--- config.mk ---
export PLATFORM = asap7
export DESIGN_NAME = rmap_tx_fifo_arbiter_flat
export DESIGN_NICKNAME = d
export VERILOG_FILES = /design/src/rtl/rmap_tx_fifo_arbiter_if.sv /design/src/rtl/rmap_tx_fifo_arbiter.sv /design/src/flat_wrapper.sv
export SDC_FILE = /design/constraint.sdc
export NUM_CORES = 1
export LEC_CHECK = 0
export BUFFER_PORTS_ARGS = -buffer_cell BUFx2_ASAP7_75t_R
export CAP_MARGIN = 10
export CORE_AREA = 1.2 1.2 8.2 8.4
export CORNER = BC
export DETAILED_ROUTE_END_ITERATION = 6
export DIE_AREA = 0 0 9.4 9.6
export PLACE_DENSITY_LB_ADDON = 0.15
export SLEW_MARGIN = 20
export SYNTH_ARGS = -nofsm -noshare
export SYNTH_HDL_FRONTEND = slang
export SYNTH_SLANG_ARGS = --single-unit
--- constraint.sdc ---
# times in ps, capacitances in fF
create_clock -name clk -period 195 [get_ports clk]
set_input_delay 39 -clock clk [delete_from_list [all_inputs] [get_ports clk]]
set_output_delay 39 -clock clk [all_outputs]
set_load 2 [all_outputs]
--- src/rtl/rmap_tx_fifo_arbiter_if.sv ---
// rmap_tx_fifo_arbiter_if: packet-source request bus and transmit FIFO write port
interface rmap_tx_fifo_arbiter_if #(
    parameter int NUM_REQ    = 3,
    parameter int DATA_WIDTH = 9
);
    logic [NUM_REQ-1:0]            req;
    logic [NUM_REQ-1:0]            reqValid;
    logic [NUM_REQ*DATA_WIDTH-1:0] reqData;
    logic [NUM_REQ-1:0]            reqReady;
    logic [NUM_REQ-1:0]            grant;
    logic                          fifoFull;
    logic                          fifoWrEnable;
    logic [DATA_WIDTH-1:0]         fifoDataIn;
    logic                          timeoutErr;
    modport master (
        output req, reqValid, reqData, fifoFull,
        input  reqReady, grant, fifoWrEnable, fifoDataIn, timeoutErr
    );
    modport slave (
        input  req, reqValid, reqData, fifoFull,
        output reqReady, grant, fifoWrEnable, fifoDataIn, timeoutErr
    );
endinterface

--- src/rtl/rmap_tx_fifo_arbiter.sv ---
// rmap_tx_fifo_arbiter: packet-atomic round-robin sharing of one TX FIFO write port, with stall watchdog
module rmap_tx_fifo_arbiter #(
    parameter int NUM_REQ        = 3,
    parameter int DATA_WIDTH     = 9,
    parameter int TIMEOUT_CYCLES = 255
) (
    input logic                  clk,
    input logic                  rst,
    rmap_tx_fifo_arbiter_if.slave bus
);
    localparam int IW = NUM_REQ > 1 ? $clog2(NUM_REQ) : 1;
    localparam int TW = $clog2(TIMEOUT_CYCLES + 1);
    localparam logic [TW-1:0] T_MAX = TW'(TIMEOUT_CYCLES);
    localparam logic [DATA_WIDTH-1:0] EEP = DATA_WIDTH'(1) | (DATA_WIDTH'(1) << (DATA_WIDTH - 1));
    typedef enum logic [1:0] {IDLE, XFER, ABORT} state_t;
    state_t                state, state_nxt;
    logic [NUM_REQ-1:0]    grant, grant_nxt;
    logic [IW-1:0]         last_idx, last_nxt, sel;
    logic [TW-1:0]         timer, timer_nxt;
    logic                  found, wr_data;
    logic [DATA_WIDTH-1:0] owner_data;
    assign owner_data = bus.reqData[last_idx*DATA_WIDTH +: DATA_WIDTH];
    assign wr_data    = state == XFER && bus.reqValid[last_idx] && !bus.fifoFull;
    assign bus.grant        = grant;
    assign bus.reqReady     = (state == XFER && !bus.fifoFull) ? NUM_REQ'(1) << last_idx : '0;
    assign bus.fifoWrEnable = wr_data || (state == ABORT && !bus.fifoFull);
    assign bus.fifoDataIn   = state == ABORT ? EEP : owner_data;
    assign bus.timeoutErr   = state == ABORT && !bus.fifoFull;
    // descending scan so the nearest requester after last_idx is the one that sticks
    always_comb begin
        sel   = last_idx;
        found = 1'b0;
        for (int k = NUM_REQ; k >= 1; k--) begin
            if (bus.req[(int'(last_idx) + k) % NUM_REQ]) begin
                sel   = IW'((int'(last_idx) + k) % NUM_REQ);
                found = 1'b1;
            end
        end
    end
    always_comb begin
        state_nxt = state;
        grant_nxt = grant;
        last_nxt  = last_idx;
        timer_nxt = timer;
        case (state)
            IDLE: if (found) begin
                state_nxt = XFER;
                grant_nxt = NUM_REQ'(1) << sel;
                last_nxt  = sel;
                timer_nxt = '0;
            end
            XFER: begin
                timer_nxt = (wr_data || bus.fifoFull) ? '0 : (timer == T_MAX ? timer : timer + 1'b1);
                if (wr_data && owner_data[DATA_WIDTH-1]) begin
                    state_nxt = IDLE;
                    grant_nxt = '0;
                end else if (timer_nxt == T_MAX) begin
                    state_nxt = ABORT;
                end
            end
            ABORT: if (!bus.fifoFull) begin
                state_nxt = IDLE;
                grant_nxt = '0;
            end
            default: begin
                state_nxt = IDLE;
                grant_nxt = '0;
            end
        endcase
    end
    always_ff @(posedge clk) begin
        if (rst) begin
            state    <= IDLE;
            grant    <= '0;
            last_idx <= IW'(NUM_REQ - 1);
            timer    <= '0;
        end else begin
            state    <= state_nxt;
            grant    <= grant_nxt;
            last_idx <= last_nxt;
            timer    <= timer_nxt;
        end
    end
endmodule

--- src/flat_wrapper.sv ---
// flat-port wrapper written by rule: the top's interface ports become plain ports
module rmap_tx_fifo_arbiter_flat 
#(
    parameter int NUM_REQ        = 3,
    parameter int DATA_WIDTH     = 9,
    parameter int TIMEOUT_CYCLES = 255
)
  (clk, rst, bus_req, bus_reqValid, bus_reqData, bus_fifoFull, bus_reqReady, bus_grant, bus_fifoWrEnable, bus_fifoDataIn, bus_timeoutErr);
  rmap_tx_fifo_arbiter_if #(.NUM_REQ(NUM_REQ), .DATA_WIDTH(DATA_WIDTH)) bus_i ();
  input logic clk;
  input logic rst;
  input wire logic [$bits(bus_i.req)-1:0] bus_req;
  input wire logic [$bits(bus_i.reqValid)-1:0] bus_reqValid;
  input wire logic [$bits(bus_i.reqData)-1:0] bus_reqData;
  input wire logic [$bits(bus_i.fifoFull)-1:0] bus_fifoFull;
  output wire logic [$bits(bus_i.reqReady)-1:0] bus_reqReady;
  output wire logic [$bits(bus_i.grant)-1:0] bus_grant;
  output wire logic [$bits(bus_i.fifoWrEnable)-1:0] bus_fifoWrEnable;
  output wire logic [$bits(bus_i.fifoDataIn)-1:0] bus_fifoDataIn;
  output wire logic [$bits(bus_i.timeoutErr)-1:0] bus_timeoutErr;
  assign bus_i.req = bus_req;
  assign bus_i.reqValid = bus_reqValid;
  assign bus_i.reqData = bus_reqData;
  assign bus_i.fifoFull = bus_fifoFull;
  assign bus_reqReady = bus_i.reqReady;
  assign bus_grant = bus_i.grant;
  assign bus_fifoWrEnable = bus_i.fifoWrEnable;
  assign bus_fifoDataIn = bus_i.fifoDataIn;
  assign bus_timeoutErr = bus_i.timeoutErr;
  rmap_tx_fifo_arbiter #(.NUM_REQ(NUM_REQ), .DATA_WIDTH(DATA_WIDTH), .TIMEOUT_CYCLES(TIMEOUT_CYCLES)) u_core (.clk(clk), .rst(rst), .bus(bus_i));
endmodule
--- asap7_excerpts/config.mk ---
# Excerpt of asap7/config.mk
# A value set with ?= is a default, which the design's own settings replace.
export DONT_USE_CELLS          = *x1p*_ASAP7* *xp*_ASAP7*
export DONT_USE_CELLS          += SDF* ICG*
export MIN_ROUTING_LAYER       ?= M2
export MIN_CLK_ROUTING_LAYER   ?= M4
export MAX_ROUTING_LAYER       ?= M7
--- asap7_excerpts/tech.lef ---
# Excerpt of asap7/lef/asap7_tech_1x_201209.lef
LAYER M1
  TYPE ROUTING ;
  DIRECTION VERTICAL ;
  PITCH 0.036 ;
  WIDTH 0.018 ;
END M1
LAYER M2
  TYPE ROUTING ;
  DIRECTION HORIZONTAL ;
  WIDTH 0.018 ;
  PITCH 0.045 0.036 ;
END M2
LAYER M3
  TYPE ROUTING ;
  DIRECTION VERTICAL ;
  PITCH 0.036 ;
  WIDTH 0.018 ;
END M3
LAYER M4
  TYPE ROUTING ;
  DIRECTION HORIZONTAL ;
  PITCH 0.048 ;
  WIDTH 0.024 ;
END M4
LAYER M5
  TYPE ROUTING ;
  DIRECTION VERTICAL ;
  PITCH 0.048 ;
  WIDTH 0.024 ;
END M5
LAYER M6
  TYPE ROUTING ;
  DIRECTION HORIZONTAL ;
  PITCH 0.064 ;
  WIDTH 0.032 ;
END M6
LAYER M7
  TYPE ROUTING ;
  DIRECTION VERTICAL ;
  PITCH 0.064 ;
  WIDTH 0.032 ;
  TYPE ROUTING ;
  DIRECTION VERTICAL ;
END M7
# Excerpt of asap7/lef/asap7sc7p5t_28_R_1x_220121a.lef
SITE asap7sc7p5t
  CLASS CORE ;
  SIZE 0.054 BY 0.270 ;
END asap7sc7p5t
--- asap7_excerpts/setRC.tcl ---
# Excerpt of asap7/setRC.tcl
# kohm/um and fF/um, for estimates until the routed wires are extracted.
set_layer_rc -layer M2 -resistance 4.62311E-02 -capacitance 1.84542E-01
set_layer_rc -layer M3 -resistance 3.63251E-02 -capacitance 1.53955E-01
set_layer_rc -layer M4 -resistance 2.03083E-02 -capacitance 1.89434E-01
set_layer_rc -layer M5 -resistance 1.93005E-02 -capacitance 1.71593E-01
set_layer_rc -layer M6 -resistance 1.18619E-02 -capacitance 1.76146E-01
set_layer_rc -layer M7 -resistance 1.25311E-02 -capacitance 1.47030E-01
set_wire_rc -signal -resistance 3.23151E-02 -capacitance 1.73323E-01
set_wire_rc -clock -resistance 5.13971E-02 -capacitance 1.44549E-01
--- asap7_excerpts/cells.lib ---
/* Parts of the Liberty data used for synthesis and timing (excerpt, values as in the source).
   Cells: for some kinds of gate, the type with the most instances after synthesis of the first run.
   It also covers part of the worst setup path after layout of the first run. Some of that path's
   arcs have their delay table, in full. Where several tables fit an arc's edges, the slowest sets
   its delay; tables that set no delay on this path are left out. Further tables are examples, with
   their first few index points only. All files have the units and conditions of the first. Other
   cells, attributes and tables are omitted. */
/* asap7/lib/NLDM/asap7sc7p5t_AO_RVT_FF_nldm_211120.lib.gz */
library (asap7sc7p5t_AO_RVT_FF_nldm_211120) {
  delay_model : table_lookup;
  capacitive_load_unit (1,ff);
  leakage_power_unit : "1pW";
  time_unit : "1ps";
  voltage_unit : "1V";
  nom_temperature : 0;
  nom_voltage : 0.77;
  operating_conditions (PVT_0P77V_0C) {
    process : 1;
    temperature : 0;
    voltage : 0.77;
  }
  lu_table_template (delay_template_7x7_x1) {
    variable_1 : input_net_transition;
    variable_2 : total_output_net_capacitance;
  }
  cell (AO21x1_ASAP7_75t_R) {
    area : 0.08748;
    leakage_power () {
      value : 82.0151;
    }
    pin (Y) {
      direction : output;
      function : "(A1 * A2) + (B)";
      max_capacitance : 46.08;
      timing () {
        related_pin : "B";
        timing_sense : positive_unate;
        timing_type : combinational;
        when : "(!A1 * A2)";
        cell_fall (delay_template_7x7_x1) {
          index_1 ("5, 10, 20, 40, 80, 160, 320");
          index_2 ("0.72, 1.44, 2.88, 5.76, 11.52, 23.04, 46.08");
          values ( \
            "14.9859, 17.1689, 20.9613, 27.8794, 41.2786, 67.9014, 121.083", \
            "16.1007, 18.2854, 22.0666, 28.9953, 42.4014, 69.0261, 122.209", \
            "18.1893, 20.3957, 24.1997, 31.1317, 44.5267, 71.1549, 124.335", \
            "21.4145, 23.7052, 27.5874, 34.5734, 48.0512, 74.688, 127.859", \
            "26.231, 28.6314, 32.6428, 39.769, 53.2913, 80.0352, 133.199", \
            "33.7709, 36.3984, 40.5847, 47.8101, 61.3779, 88.0961, 141.433", \
            "45.2899, 48.1824, 52.787, 60.49, 74.245, 101.124, 154.347" \
          );
        }
      }
    }
    pin (A1) {
      direction : input;
      capacitance : 0.620008;
    }
    pin (A2) {
      direction : input;
      capacitance : 0.634173;
    }
    pin (B) {
      direction : input;
      capacitance : 0.634463;
    }
  }
}
/* asap7/lib/NLDM/asap7sc7p5t_INVBUF_RVT_FF_nldm_220122.lib.gz */
library (asap7sc7p5t_INVBUF_RVT_FF_nldm_211120) {
  cell (INVx1_ASAP7_75t_R) {
    area : 0.04374;
    leakage_power () {
      value : 32.6162;
    }
    pin (Y) {
      direction : output;
      function : "!A";
      max_capacitance : 46.08;
    }
    pin (A) {
      direction : input;
      capacitance : 0.683716;
    }
  }
}
/* asap7/lib/NLDM/asap7sc7p5t_SIMPLE_RVT_FF_nldm_211120.lib.gz */
library (asap7sc7p5t_SIMPLE_RVT_FF_nldm_250407) {
  power_lut_template (power_template_7x7) {
    variable_1 : input_transition_time;
    variable_2 : total_output_net_capacitance;
  }
  cell (AND2x2_ASAP7_75t_R) {
    area : 0.08748;
    cell_leakage_power : 91.3895;
    leakage_power () {
      value : 91.3895;
    }
    pin (Y) {
      direction : output;
      function : "(A * B)";
      max_capacitance : 92.16;
      internal_power () {
        related_pin : "B";
        rise_power (power_template_7x7) {
          index_1 ("5, 10");
          index_2 ("1.44, 2.88");
          values ( \
            "0.577474, 0.596758", \
            "0.568742, 0.585598" \
          );
        }
      }
    }
    pin (A) {
      direction : input;
      capacitance : 0.565527;
    }
    pin (B) {
      direction : input;
      capacitance : 0.577011;
    }
  }
}
/* asap7/lib/NLDM/asap7sc7p5t_SEQ_RVT_FF_nldm_220123.lib */
library (asap7sc7p5t_SEQ_RVT_FF_nldm_220123) {
  lu_table_template (delay_template_7x7) {
    variable_1 : input_net_transition;
    variable_2 : total_output_net_capacitance;
  }
  power_lut_template (passive_power_template_7x1) {
    variable_1 : input_transition_time;
  }
  cell (DFFHQNx1_ASAP7_75t_R) {
    area : 0.2916;
    leakage_power () {
      value : 150.698;
    }
    pin (QN) {
      direction : output;
      function : "IQN";
      max_capacitance : 46.08;
    }
    pin (CLK) {
      direction : input;
      capacitance : 0.52201;
      internal_power () {
        when : "(!D * !QN)";
        fall_power (passive_power_template_7x1) {
          index_1 ("5, 10, 20");
          values ( \
            "0.729938, 0.724046, 0.718802" \
          );
        }
      }
    }
    pin (D) {
      direction : input;
      capacitance : 0.62135;
    }
    ff (IQN,IQNN) {
      clocked_on : "CLK";
      next_state : "!D";
    }
  }
  cell (DFFHQNx2_ASAP7_75t_R) {
    area : 0.30618;
    pin (QN) {
      direction : output;
      function : "IQN";
      max_capacitance : 92.16;
      timing () {
        related_pin : "CLK";
        timing_sense : non_unate;
        timing_type : rising_edge;
        cell_fall (delay_template_7x7) {
          index_1 ("5, 10, 20, 40, 80, 160, 320");
          index_2 ("1.44, 2.88, 5.76, 11.52, 23.04, 46.08, 92.16");
          values ( \
            "39.9083, 43.9944, 50.5164, 60.307, 76.102, 104.324, 158.391", \
            "41.4538, 45.5373, 52.0612, 61.8517, 77.669, 105.848, 159.919", \
            "44.188, 48.2708, 54.794, 64.5851, 80.403, 108.583, 162.654", \
            "48.1432, 52.2227, 58.7419, 68.5314, 84.3531, 112.534, 166.609", \
            "53.3144, 57.3981, 63.9267, 73.7042, 89.5405, 117.754, 171.809", \
            "59.9845, 64.0592, 70.5744, 80.354, 96.1821, 124.364, 178.501", \
            "68.22, 72.2877, 78.7983, 88.5969, 104.403, 132.608, 186.727" \
          );
        }
      }
    }
    pin (CLK) {
      direction : input;
      capacitance : 0.521959;
    }
    pin (D) {
      direction : input;
      capacitance : 0.621553;
    }
    ff (IQN,IQNN) {
      clocked_on : "CLK";
      next_state : "!D";
    }
  }
}
# [After elaboration in Yosys (flattened, before gate mapping)]
# Index checks and enable logic that the tools add are counted.
[totals] out_inout_bits=17 inputBits=36 ff_bits=15 elab_cells=73
[op_classes] muxes=32 n_mul=1 div_mod_pow=3 n_lt_le_gt_ge=4 n_addsub=4 n_reduce_logical=14 n_eq_ne=8 n_shift=3
[op_table] cell="32-bit by 4-bit less-than comparator with 1-bit output, second input constant" n=3
[op_table] cell="32-bit by 3-bit modulo with 32-bit output, second input constant" n=3
[op_table] cell="27-bit by 7-bit indexed part select with 9-bit output" n=1
[op_table] cell="8-bit two-way mux" n=3
[op_table] cell="8-bit == test, second input constant" n=2
[op_table] cell="8-bit one-hot mux with 2 select lines" n=1
[op_table] cell="2-bit two-way mux" n=7
[op_table] cell="3-bit two-way mux" n=4
[op_table] cell="1-bit two-way mux" n=10
[op_table] cell="9-bit two-way mux" n=1
[op_table] cell="3-bit one-hot mux with 3 select lines" n=1
[op_table] cell="8-bit by 1-bit adder with 8-bit output, second input constant" n=1
[op_table] cell="1-bit binary-select mux with 2-bit select" n=4
[op_table] cell="2-bit by 2-bit adder with 3-bit output, second input constant" n=2
[op_table] cell="2-bit by 4-bit multiplier with 6-bit output, second input constant" n=1
[op_table] cell="2-bit one-hot mux with 3 select lines" n=1
[op_table] cell="3-bit AND reduction" n=2
[op_table] cell="1-bit by 2-bit left shift with 3-bit output, first input constant" n=2
[op_table] cell="1-bit logical AND" n=5
[op_table] cell="2-bit inequality test, second input constant" n=2
[op_table] cell="2-bit AND reduction" n=2
[op_table] cell="2-bit by 1-bit adder with 3-bit output, second input constant" n=1
[op_table] cell="2-bit by 3-bit less-than comparator with 1-bit output, second input constant" n=1
[op_table] cell="3-bit inequality test, second input constant" n=1
[op_table] cell="other kinds (7)" n=8

# [Longest topological paths before layout]
# Gate-level depths: netlist of the first run.
[depth] word_depth=11 depth_mapped=8 mapped_depth_nobuf=6

# [Worst setup path before layout of the first run]
# No wires, ideal clock.
[synth_path] kind="register -> register" from="reg u_core.timer[4]" to="reg u_core.state[1]" required_time_ps=179.7 synth_period_minus_slack_ps=202.2 slack_ps=-7.2 setup_time_ps=15.3 n_path_buf=0 path_stages_with_launch=7 arrival_time_ps=186.9 path_cell_list="DFFHQNx1 > OR4x1 > OR3x1 > OR3x1 > AO221x2 > NOR2x2 > AO32x2"
[synth_via] elab_chain_len=6 elab_cells_between_ends=7 classes_between="add/sub (1); eq/ne (3); mux (2); reduce/logical (1)"
[synth_rtl] item="start: declaration" line="rmap_tx_fifo_arbiter.sv:19" source="logic [TW-1:0] timer, timer_nxt;"
[synth_rtl] item="start signal: assignment" line="rmap_tx_fifo_arbiter.sv:81" source="timer <= timer_nxt;"
[synth_rtl] item="8-bit by 1-bit adder with 8-bit output / 8-bit == test (equally long branches)" line="rmap_tx_fifo_arbiter.sv:53" source="timer_nxt = (wr_data || bus.fifoFull) ? '0 : (timer == T_MAX ? timer : timer + 1'b1);"
[synth_rtl] item="8-bit two-way mux * (2 in a row)" line="rmap_tx_fifo_arbiter.sv:53"
[synth_rtl] item="8-bit == test *" line="rmap_tx_fifo_arbiter.sv:57" source="end else if (timer_nxt == T_MAX) begin"
[synth_rtl] item="3-bit inequality test (no line) *"
[synth_rtl] item="3-bit AND reduction (no line) *"
[synth_rtl] item="end signal: assignment" line="rmap_tx_fifo_arbiter.sv:78" source="state <= state_nxt;"
[synth_rtl] item="end: declaration" line="rmap_tx_fifo_arbiter.sv:16" source="state_t state, state_nxt;"
# Mark *: on every way between the ends. The rest lies on a longest branch, timed or not.
# A chain may end at the register's enable or synchronous reset.

# [Worst setup path after layout of the first run]
[layout_path] from="reg u_core.last_idx[0]" to="out bus_fifoDataIn[2]"
[layout_via] elab_chain_len=3
[layout_rtl] item="start: declaration" line="rmap_tx_fifo_arbiter.sv:18" source="logic [IW-1:0] last_idx, last_nxt, sel;"
[layout_rtl] item="start signal: assignment" line="rmap_tx_fifo_arbiter.sv:75" source="last_idx <= IW'(NUM_REQ - 1);"
[layout_rtl] item="start signal: assignment" line="rmap_tx_fifo_arbiter.sv:80" source="last_idx <= last_nxt;"
[layout_rtl] item="2-bit by 4-bit multiplier with 6-bit output" line="rmap_tx_fifo_arbiter.sv:22" source="assign owner_data = bus.reqData[last_idx*DATA_WIDTH +: DATA_WIDTH];"
[layout_rtl] item="27-bit by 7-bit indexed part select with 9-bit output" line="rmap_tx_fifo_arbiter.sv:22"
[layout_rtl] item="9-bit two-way mux" line="rmap_tx_fifo_arbiter.sv:27" source="assign bus.fifoDataIn = state == ABORT ? EEP : owner_data;"
[layout_rtl] item="end: declaration" line="flat_wrapper.sv:19" source="output wire logic [$bits(bus_i.fifoDataIn)-1:0] bus_fifoDataIn;"
# No other way between the ends.

# [Use of the excerpt's cells after synthesis of the first run]
[synth_cell_usage] cell_type="AND2x2" n=27 area_um2=2.362
[synth_cell_usage] cell_type="AO21x1" n=20 area_um2=1.750
[synth_cell_usage] cell_type="INVx1" n=18 area_um2=0.787
[synth_cell_usage] cell_type="DFFHQNx1" n=15 area_um2=4.374
[synth_cell_usage] cell_type="other types (26)" n=86 area_um2=9.375
[synth_cell_usage] cell_type="all cells" n=166 area_um2=18.648

# [Worst setup path after layout of the first run, arc by arc]
# Loads are pin plus wire capacitance. Wire resistance can move a delay away from a plain table lookup.
[layout_launch] kind="register -> output" launch_clk_at_ps=31.8
[layout_path_arcs] cell_type="DFFHQNx2" pins="CLK to QN" edges="rise to fall" wire_delay_in_ps=0.0 input_transition_ps=20.1 fanout=6 load_fF=5.68 arc_delay_ps=54.4 out_arrival_ps=86.3
[layout_path_arcs] cell_type="BUFx6f" pins="A to Y" edges="fall to fall" wire_delay_in_ps=0.4 input_transition_ps=28.9 fanout=8 load_fF=5.52 arc_delay_ps=19.6 out_arrival_ps=106.3
[layout_path_arcs] cell_type="AND2x2" pins="A to Y" edges="fall to fall" wire_delay_in_ps=1.0 input_transition_ps=9.7 fanout=1 load_fF=0.97 arc_delay_ps=15.6 out_arrival_ps=123.0
[layout_path_arcs] cell_type="AO21x1" pins="B to Y" edges="fall to fall" wire_delay_in_ps=0.1 input_transition_ps=6.1 fanout=1 load_fF=0.51 arc_delay_ps=14.6 out_arrival_ps=137.7
[layout_path_arcs] cell_type="AO22x1" pins="B1 to Y" edges="fall to fall" wire_delay_in_ps=0.0 input_transition_ps=6.1 fanout=1 load_fF=0.67 arc_delay_ps=18.0 out_arrival_ps=155.7
[layout_path_arcs] cell_type="AND2x2" pins="B to Y" edges="fall to fall" wire_delay_in_ps=0.1 input_transition_ps=7.8 fanout=1 load_fF=0.81 arc_delay_ps=13.9 out_arrival_ps=169.7
[layout_path_arcs] cell_type="BUFx3" pins="A to Y" edges="fall to fall" wire_delay_in_ps=0.1 input_transition_ps=6.4 fanout=1 load_fF=2.14 arc_delay_ps=13.3 out_arrival_ps=183.1
[layout_path_end] arrival_time_ps=183.3 required_time_ps=156.0 slack_ps=-27.3

==> flow_metrics.py, run 1 <==
metrics = {
    "layout": {
        "postLayoutCoreUtil": 0.528,
        "area_growth_pct": 37.4,
        "nets": 270,
        "drive_above_1_share": 0.545,
        "n_antenna_cell": 0,
        "fin_area_um2": 25.6,
        "instances_no_fill": 285,
    },
    "power": {
        "p_sw_uw": 141,
        "swShare": 0.339,
        "p_comb_frac": 0.519,
        "power.internal_uw": 274,
        "p_per_area_nw_per_um2": 16200,
        "clkPwrFrac": 0.161,
        "vdd_ir_drop_max_mv": 2.60,
        "power_leakage_nw": 17.1,
        "pwr-share-seq": 0.320,
    },
    "synth": {
        "ys_async_sr_fraction": 0,
        "synth_area_um2": 18.6,
        "synth_top_area_cell": "DFFHQNx1",
        "ys_ff_latch": 15,
        "ys.flop_type": "DFFHQNx1",
        "synth_cell_types": 30,
        "synth_top_area_frac": 0.235,
        "syn-instance-count": 166,
        "yosysWarnings": 1,
        "synth_area_leaders": "DFFHQNx1 (23%), AND2x2 (13%), AO21x1 (9.4%)",
        "yosysSeqAreaShare": 0.235,
        "synth_nets": 202,
        "syn_area_per_cell_um2": 0.112,
    },
    "place": {
        "io_buffers": 52,
        "hpwlAfterDp_um": 383,
        "place_area_um2": 24.6,
        "place_worst_setup_slack_ps": 2.15,
        "dp.cells": 278,
        "gp_congestion": 0.541,
    },
    "timing": {
        "drv_slew": 0,
        "hold-worst-slack_ps": 24.7,
        "fin_ws_ps": -27.3,
        "finalSetupViolations": 11,
        "post-route-min-period_ps": 222,
        "hold_viol_final": 0,
        "finalCritPeriodShare": 1.14,
        "tightest_slew_ps": 57.2,
        "rsz0062_at_grt": "true",
        "fmax_mhz": 4500,
        "skew_ps": 2.70,
        "relSlewSlack": 0.821,
    },
    "run_status": {
        "status": "finished with violations",
        "violations": "negative setup slack",
    },
    "flow_run": {
        "maxCapViolations": 0,
    },
    "clock_tree": {
        "clockRootBuffer": "BUFx2",
        "cts_hold_buf": 0,
        "cts_num_sinks": 15,
        "ctsLongestPathBuffers": 2,
        "h-tree-depth": 1,
        "clock_latency_ps": 32,
        "cts_tree": "built",
        "path_clk_slew_ps": 21,
        "numCtsBuffers": 3,
    },
    "setup_path": {
        "crit_slowest_cell": "DFFHQNx2",
        "crit_family": "flip-flops",
        "endpoint_kind": "output port",
        "critPathKind": "reg -> out",
        "cpMostUsedCell": "AND2x2",
        "worst-endpoint-arrival_ps": 183,
        "r2r_cells": 8,
        "setup.worst_path.start_class": "flip-flop",
        "required_ps": 156,
        "cp_slowest_stage_delay_ps": 54,
        "cp_max_fo": 8,
        "rr_startpoint": "u_core.last_idx[0]",
        "cp_cell_sequence": "BUFx6f -> AND2x2 -> AO21x1 -> AO22x1 -> AND2x2 -> BUFx3",
        "path_buf_inv": 2,
        "r2r_slack_ps": 4,
        "regToRegEndpoint": "u_core.state[0]",
    },
    "hold_path": {
        "min_path_type": "in -> reg",
        "holdPathStages": 2,
        "hold-path-endpoint": "u_core.timer[2]",
        "hp-start": "rst",
    },
    "global_routing": {
        "grt_usage": 0.0618,
        "grt_pass1_wl_um": 739,
        "grt_pass1_vias": 1777,
        "overflow": 0,
        "grt_max_degree": 14,
    },
    "floorplan": {
        "die_width_um": 9.40,
        "core_area_um2": 48.5,
        "row_count": 26,
        "ios": 53,
        "fp.dieH_um": 9.60,
        "dieArea_um2": 90.2,
        "start_util": 0.384,
    },
    "drt": {
        "ant_nets": 0,
        "drtIter0Drc": 39,
        "routed_via_density": 6.20,
        "vias": 1768,
        "wl_um": 464,
        "wl_per_cell_um": 1.63,
        "drcViolationCount": 0,
        "firstDrtPassIters": 3,
    },
}
==> worst reg2reg max path, stage delays in order (launching register included) <==
cell and delay, ps:
DFFHQNx2 54, AND2x2 22, AO211x2 17, AND3x1 14, BUFx3 13, BUFx3 12
AO21x2 21, OR2x2 19, OAI22x1 10
==> Yosys cell counts (2+ instances only) <==
library cell   n
AO21x1        20
INVx1         18
OA21x2         7
OAI22x1        2
AO22x1         8
BUFx6f         2
OR3x1          9
NAND2x1        6
OAI21x1        4
AND2x2        27
BUFx2          6
DFFHQNx1      15
OR2x2          4
OA211x2        2
AOI211x1       3
OR4x1          6
AO32x1         4
NOR2x1         5
AND3x1         7
==> layer usage <==
layer	track usage	vias up	wire length, µm
M7	0	-	0
M6	0	0	0
M5	0.0256	0	37
M4	0.0200	42	38
M3	0.131	102	224
M2	0.122	903	163
M1	-	721	-
==> worst max path at each step <==
stage                       startpoint             endpoint  cells after the start
floorplan              u_core.timer[4]      u_core.state[1]                      6
global placement    u_core.last_idx[0]    bus_fifoDataIn[8]                      5
detailed placement  u_core.last_idx[0]  u_core.bus.grant[2]                      6
CTS                 u_core.last_idx[0]    bus_fifoDataIn[2]                      6
global route        u_core.last_idx[0]    bus_fifoDataIn[6]                      6
finish              u_core.last_idx[0]    bus_fifoDataIn[2]                      6
==> power by group through the flow <==
stage          Clock, mW  Sequential [mW]  Combinational, mW
3_5_place_dp           0            0.137              0.199
6_report          0.0668            0.133              0.215
3_3_place_gp           0            0.137              0.197
5_1_grt           0.0714            0.133              0.225
4_1_cts           0.0686            0.132              0.213
2_1_floorplan          0            0.136              0.145
==> flip-flops by register name, summed over array words and instances, names as in the netlist <==
| name | flops |
|---|---|
| u_core.state | 2 |
| u_core.bus.grant | 3 |
| u_core.last_idx | 2 |
| u_core.timer | 8 |
==> logic make-up (layout without fill, tap and decap cells) <==
logic type	Yosys count	after routing	share of synthesized area
and+or+nand+nor	68	68	0.337
buffers and inverters	27	94	0.0844
adders and majority gates	1	1	0.00704
AOI/OAI and AO/OA	55	55	0.337
DFF	15	15	0.235
==> timing repair <==
action                                 CTS  global route
gates cloned                             0             0
setup buffers                            2             1
pin swaps                                2             0
endpoints found under the hold margin    0             0
gates resized for setup                 14             5
setup endpoints to repair               12            13
==> layout by cell type, fill, tap and decap left out <==
| cell | synthesis | final |
|---|---|---|
| AND3x2 | 0 | 1 |
| MAJx2 | 1 | 1 |
| AO21x1 | 20 | 19 |
| AOI21x1 | 1 | 1 |
| AO22x1 | 8 | 8 |
| AO221x2 | 1 | 1 |
| OR3x4 | 1 | 1 |
| AOI211x1 | 3 | 3 |
| AND3x1 | 7 | 6 |
| AO221x1 | 1 | 1 |
| OA21x2 | 7 | 7 |
| OA211x2 | 2 | 2 |
| NOR3x1 | 1 | 1 |
| AO211x2 | 1 | 1 |
| BUFx2 | 6 | 47 |
| NOR2x2 | 1 | 1 |
| OR2x2 | 4 | 4 |
| OR4x1 | 6 | 6 |
| NAND3x1 | 1 | 1 |
| DFFHQNx1 | 15 | 13 |
| INVx2 | 1 | 2 |
| NOR2x1 | 5 | 5 |
| BUFx3 | 0 | 26 |
| DFFHQNx2 | 0 | 2 |
| OAI22x1 | 2 | 2 |
| OAI21x1 | 4 | 4 |
| OR3x1 | 9 | 9 |
| AND2x4 | 0 | 2 |
| INVx1 | 18 | 17 |
| AO32x1 | 4 | 4 |
| BUFx6f | 2 | 2 |
| AND2x2 | 27 | 25 |
| NAND2x1 | 6 | 6 |
| AO21x2 | 0 | 1 |
| AO32x2 | 1 | 1 |
==> stage by stage <==
step                      total power, mW  setup TNS, ps
final                               0.415           -244
after global routing                0.429           -303
after CTS                           0.414           -240
after detailed placement            0.336              0
after global placement              0.333              0
after floorplan                     0.281          -8.21
==> area by class of cell <==
cell class                      instances  area [µm²]
Sequential cell                        15        4.40
Inverter                               19       0.860
Clock buffer                            4       0.292
Tap cell                               52        1.52
Fill cell                             295        22.9
Timing Repair Buffer                   71        5.70
Multi-Input combinational cell        124        12.8
Note: power is estimated with default switching activity, not from simulation.
==> run 2: changes to the inputs <==
Clock period 195 ps to 280 ps, I/O delays scaled along.
==> flow_metrics.py, run 2 (synthesized netlist as in run 1, its figures left out) <==
metrics = {
    "layout": {
        "drive_above_1_share": 0.486,
        "layout_commonest_cell": "BUFx2",
        "reg_top3": "u_core.timer (8), u_core.bus.grant (3)",
        "n_antenna_cell": 0,
        "largest_reg_flops": 8,
        "layout_common_cells": "BUFx2 (55), AND2x2 (27), AO21x1 (20)",
        "nets": 253,
        "fin_area_um2": 23.9,
        "area_growth_pct": 27.9,
        "largest-register": "u_core.timer",
        "instances_no_fill": 268,
    },
    "setup_path": {
        "cpMostUsedCell": "AND2x2",
        "regToRegEndpoint": "u_core.state[1]",
        "required_ps": 224,
        "cp-startpoint": "u_core.last_idx[0]",
        "critPathKind": "reg -> out",
        "r2r_cells": 6,
        "endpoint_kind": "output port",
        "worst-endpoint-arrival_ps": 207,
        "setup.worst_path.start_class": "flip-flop",
        "crit_slowest_cell": "DFFHQNx1",
        "cp-endpoint": "bus_fifoDataIn[6]",
        "cp_max_fo": 10,
        "cp_slowest_stage_delay_ps": 62,
        "cp_cell_sequence": "BUFx3 -> AND2x2 -> AO21x1 -> AO22x1 -> AND2x2 -> BUFx2",
        "rr_startpoint": "u_core.timer[0]",
        "r2r_slack_ps": 66,
    },
    "timing": {
        "setup_tns_ps": 0,
        "finalSetupViolations": 0,
        "tightest_slew_ps": 60.0,
        "hold_viol_final": 0,
        "finalCritPeriodShare": 0.938,
        "fmax_mhz": 3810,
        "relSlewSlack": 0.812,
        "rsz0062_at_grt": "false",
        "post-route-min-period_ps": 263,
        "drv_slew": 0,
        "skew_ps": 2.49,
    },
    "global_routing": {
        "grt_pass1_wl_um": 694,
        "grt_usage": 0.0586,
        "overflow": 0,
        "grt_max_degree": 14,
        "grt_pass1_vias": 1642,
    },
    "power": {
        "vdd_ir_drop_max_mv": 2.48,
        "power_leakage_nw": 14.5,
        "p_per_area_nw_per_um2": 12200,
    },
    "place": {
        "dp.cells": 264,
        "hpwlAfterDp_um": 364,
        "place_area_um2": 23.4,
        "gp_congestion": 0.552,
        "io_buffers": 52,
    },
    "floorplan": {
        "die_width_um": 9.40,
        "start_util": 0.384,
        "fp.dieH_um": 9.60,
        "core_area_um2": 48.5,
        "dieArea_um2": 90.2,
        "ios": 53,
        "row_count": 26,
    },
    "clock_tree": {
        "clock_latency_ps": 33,
        "h-tree-depth": 1,
        "clockRootBuffer": "BUFx2",
        "numCtsBuffers": 3,
        "cts_hold_buf": 0,
        "cts_num_sinks": 15,
        "cts_tree": "built",
        "ctsLongestPathBuffers": 2,
        "cts_setup_buffers": 0,
        "path_clk_slew_ps": 22,
        "cts_resized": 0,
    },
    "drt": {
        "routed_via_density": 6.34,
        "routedLengthm2_um": 163,
        "route.m4.wl_um": 38,
        "drcViolationCount": 0,
        "wl_um": 443,
        "wl_m3_um": 207,
        "ant_nets": 0,
        "drtIter0Drc": 35,
        "firstDrtPassIters": 2,
        "vias": 1699,
        "wl_per_cell_um": 1.65,
    },
    "run_status": {
        "status": "finished, final reports clean",
    },
    "hold_path": {
        "min_path_type": "reg -> reg",
    },
    "flow_run": {
        "maxCapViolations": 0,
    },
}
[run 2: how the worst min path moves through the flow]
stage	from	end	slack, ps	cells after the start
finish	u_core.bus.grant[1]	u_core.bus.grant[1]	36	1
global route	u_core.bus.grant[1]	u_core.bus.grant[1]	38	1
CTS	u_core.bus.grant[1]	u_core.bus.grant[1]	36	1
detailed placement	u_core.bus.grant[1]	u_core.bus.grant[1]	36	1
global placement	u_core.bus.grant[1]	u_core.bus.grant[1]	35	1
floorplan	u_core.bus.grant[1]	u_core.bus.grant[1]	34	1
[run 2: layer usage]
layer	GRT usage	up-vias	part of all wire
M7	0	-	0
M6	0	0	0
M5	0.0232	2	0.074
M4	0.0240	39	0.086
M3	0.123	100	0.47
M2	0.114	871	0.37
M1	-	687	-
[run 2: metrics by stage]
step / hold WS (ps) / setup WS (ps) / util / power [mW]
finish: 35.9 / 17.2 / 0.492 / 0.292
global route: 37.6 / 9.36 / 0.492 / 0.302
CTS: 36.3 / 16.2 / 0.492 / 0.294
detailed placement: 35.7 / 55.5 / 0.482 / 0.229
global placement: 35.2 / 59.6 / 0.482 / 0.227
floorplan: 34.0 / 77.8 / - / 0.196
[run 2: worst max-delay path: cells and delay by family, from the launching register on]
kind / cells / cell delay (ps)
AO/OA/AOI/OAI: 2 / 34
AND/OR/NAND/NOR: 2 / 32
flip-flops: 1 / 62
buffers and inverters: 2 / 44
[run 2: layout make-up]
cell class,count,area (µm²)
Clock buffer,4,0.452
Fill cell,273,24.7
Inverter,19,0.846
Multi-Input combinational cell,124,12.7
Sequential cell,15,4.37
Tap cell,52,1.52
Timing Repair Buffer,54,3.97
[run 2: where the power goes]
part | total (mW) | leakage [nW] | switching (mW) | internal [mW]
Clock | 0.0672 | 0.359 | 0.0287 | 0.0385
Sequential | 0.0946 | 2.43 | 0.00638 | 0.0882
Combinational | 0.130 | 11.7 | 0.0611 | 0.0693
==> run 3: changes to the inputs <==
Settings changed: CORE_AREA 1.2 1.2 8.2 8.4 to 1.2 1.2 7.2 7.4, DIE_AREA 0 0 9.4 9.6 to 0 0 8.4 8.6.
==> flow_metrics.py, run 3 (synthesized netlist as in run 1, its figures left out) <==
metrics = {
    "run_status": {
        "status": "finished, final reports clean",
    },
    "clock_tree": {
        "cts_resized": 0,
        "h-tree-depth": 1,
        "cts_tree": "built",
        "clockRootBuffer": "BUFx2",
        "numCtsBuffers": 3,
        "cts_num_sinks": 15,
        "ctsLongestPathBuffers": 2,
        "clock_latency_ps": 34,
        "cts_setup_buffers": 0,
        "cts_hold_buf": 0,
        "path_clk_slew_ps": 25,
    },
    "drt": {
        "firstDrtPassIters": 4,
        "drcViolationCount": 0,
        "ant_nets": 0,
        "drtIter0Drc": 40,
        "wl_um": 436,
        "wl_per_cell_um": 1.68,
        "routed_via_density": 6.60,
        "vias": 1715,
    },
    "layout": {
        "layout_commonest_cell": "BUFx2",
        "postLayoutCoreUtil": 0.675,
        "filler_cell_count": 227,
        "largest_reg_flops": 8,
        "reg_top3": "u_core.timer (8), u_core.bus.grant (3)",
        "n_antenna_cell": 0,
        "drive_above_1_share": 0.486,
        "largest-register": "u_core.timer",
        "layout_common_cells": "BUFx2 (55), AND2x2 (27), AO21x1 (20)",
        "nets": 253,
        "area_growth_pct": 27.8,
    },
    "floorplan": {
        "die_width_um": 8.40,
        "core_area_um2": 35.3,
        "dieArea_um2": 72.2,
        "ios": 53,
        "start_util": 0.529,
        "fp.dieH_um": 8.60,
        "row_count": 22,
    },
    "setup_path": {
        "r2r_slack_ps": 58,
        "r2r_cells": 6,
        "critPathKind": "reg -> out",
        "cp_slowest_stage_delay_ps": 67,
        "rr_startpoint": "u_core.last_idx[0]",
        "regToRegEndpoint": "u_core.timer[4]",
        "cp_cell_sequence": "INVx2 -> AO211x2 -> AND3x1 -> OR2x2 -> BUFx2",
        "endpoint_kind": "output port",
        "crit_slowest_cell": "DFFHQNx1",
        "worst-endpoint-arrival_ps": 215,
        "setup.worst_path.start_class": "flip-flop",
        "cp_max_fo": 14,
        "required_ps": 224,
    },
    "timing": {
        "fmax_mhz": 3690,
        "post-route-min-period_ps": 271,
        "drv_slew": 0,
        "relSlewSlack": 0.772,
        "skew_ps": 3.41,
        "setup_tns_ps": 0,
        "hold_viol_final": 0,
        "finalSetupViolations": 0,
        "rsz0062_at_grt": "false",
        "tightest_slew_ps": 73.0,
        "finalCritPeriodShare": 0.968,
    },
    "global_routing": {
        "grt_usage": 0.0739,
        "overflow": 0,
        "grt_max_degree": 15,
        "grt_pass1_vias": 1604,
        "grt_pass1_wl_um": 699,
    },
    "place": {
        "io_buffers": 52,
        "gp_congestion": 0.529,
        "hpwlAfterDp_um": 356,
    },
    "power": {
        "power_leakage_nw": 14.7,
        "vdd_ir_drop_max_mv": 3.90,
        "p_per_area_nw_per_um2": 13400,
    },
    "hold_path": {
        "min_path_type": "reg -> reg",
        "hp-start": "u_core.bus.grant[1]",
        "hold-path-endpoint": "u_core.bus.grant[1]",
        "holdPathStages": 1,
    },
    "flow_run": {
        "maxCapViolations": 0,
    },
}
## run 3: worst max-delay path, delay by kind of cell (launching register included)
kind	cells	cell delay, ps
DFF	1	67
buffers and inverters	2	45
and+or+nand+nor	2	35
AOI/OAI and AO/OA	1	31
## run 3: through the flow
stage	power, mW	hold WS [ps]	instance area [µm²]	setup WS [ps]	instances
floorplan	0.196	34.0	18.6	77.8	166
CTS	0.319	37.4	23.8	10.1	260
global placement	0.226	35.2	23.2	55.5	256
finish	0.318	37.1	23.8	8.89	260
detailed placement	0.229	36.5	23.2	51.1	256
global route	0.327	38.5	23.8	2.44	260
## run 3: layout make-up
cell class | instances | area [µm²] | share of cell area
inverter | 19 | 0.846 | 0.0355
multi-input combinational | 124 | 12.7 | 0.533
sequential | 15 | 4.37 | 0.184
tap | 44 | 1.28 | 0.0539
clock buffer | 4 | 0.656 | 0.0275
timing repair buffer | 54 | 3.97 | 0.166
## run 3: worst max path at each step
stage	from	end	slack, ps
after floorplan	u_core.timer[4]	u_core.state[1]	78
after global placement	u_core.last_idx[0]	bus_fifoWrEnable	55
after detailed placement	u_core.last_idx[0]	bus_fifoWrEnable	51
after CTS	u_core.last_idx[0]	bus_fifoWrEnable	10
after global routing	u_core.last_idx[0]	bus_fifoWrEnable	2
final	u_core.last_idx[0]	bus_fifoWrEnable	9
## run 3: routing by layer
layer	global-route usage	routed length, µm	vias up
M1	-	-	687
M2	0.150	146	882
M3	0.151	214	109
M4	0.0335	47	37
M5	0.0242	27	0
M6	0	0	0
M7	0	0	-
## run 3: power by group
part	switching (mW)	internal, mW
clock	0.0312	0.0618
sequential	0.00683	0.0882
combinational	0.0607	0.0695
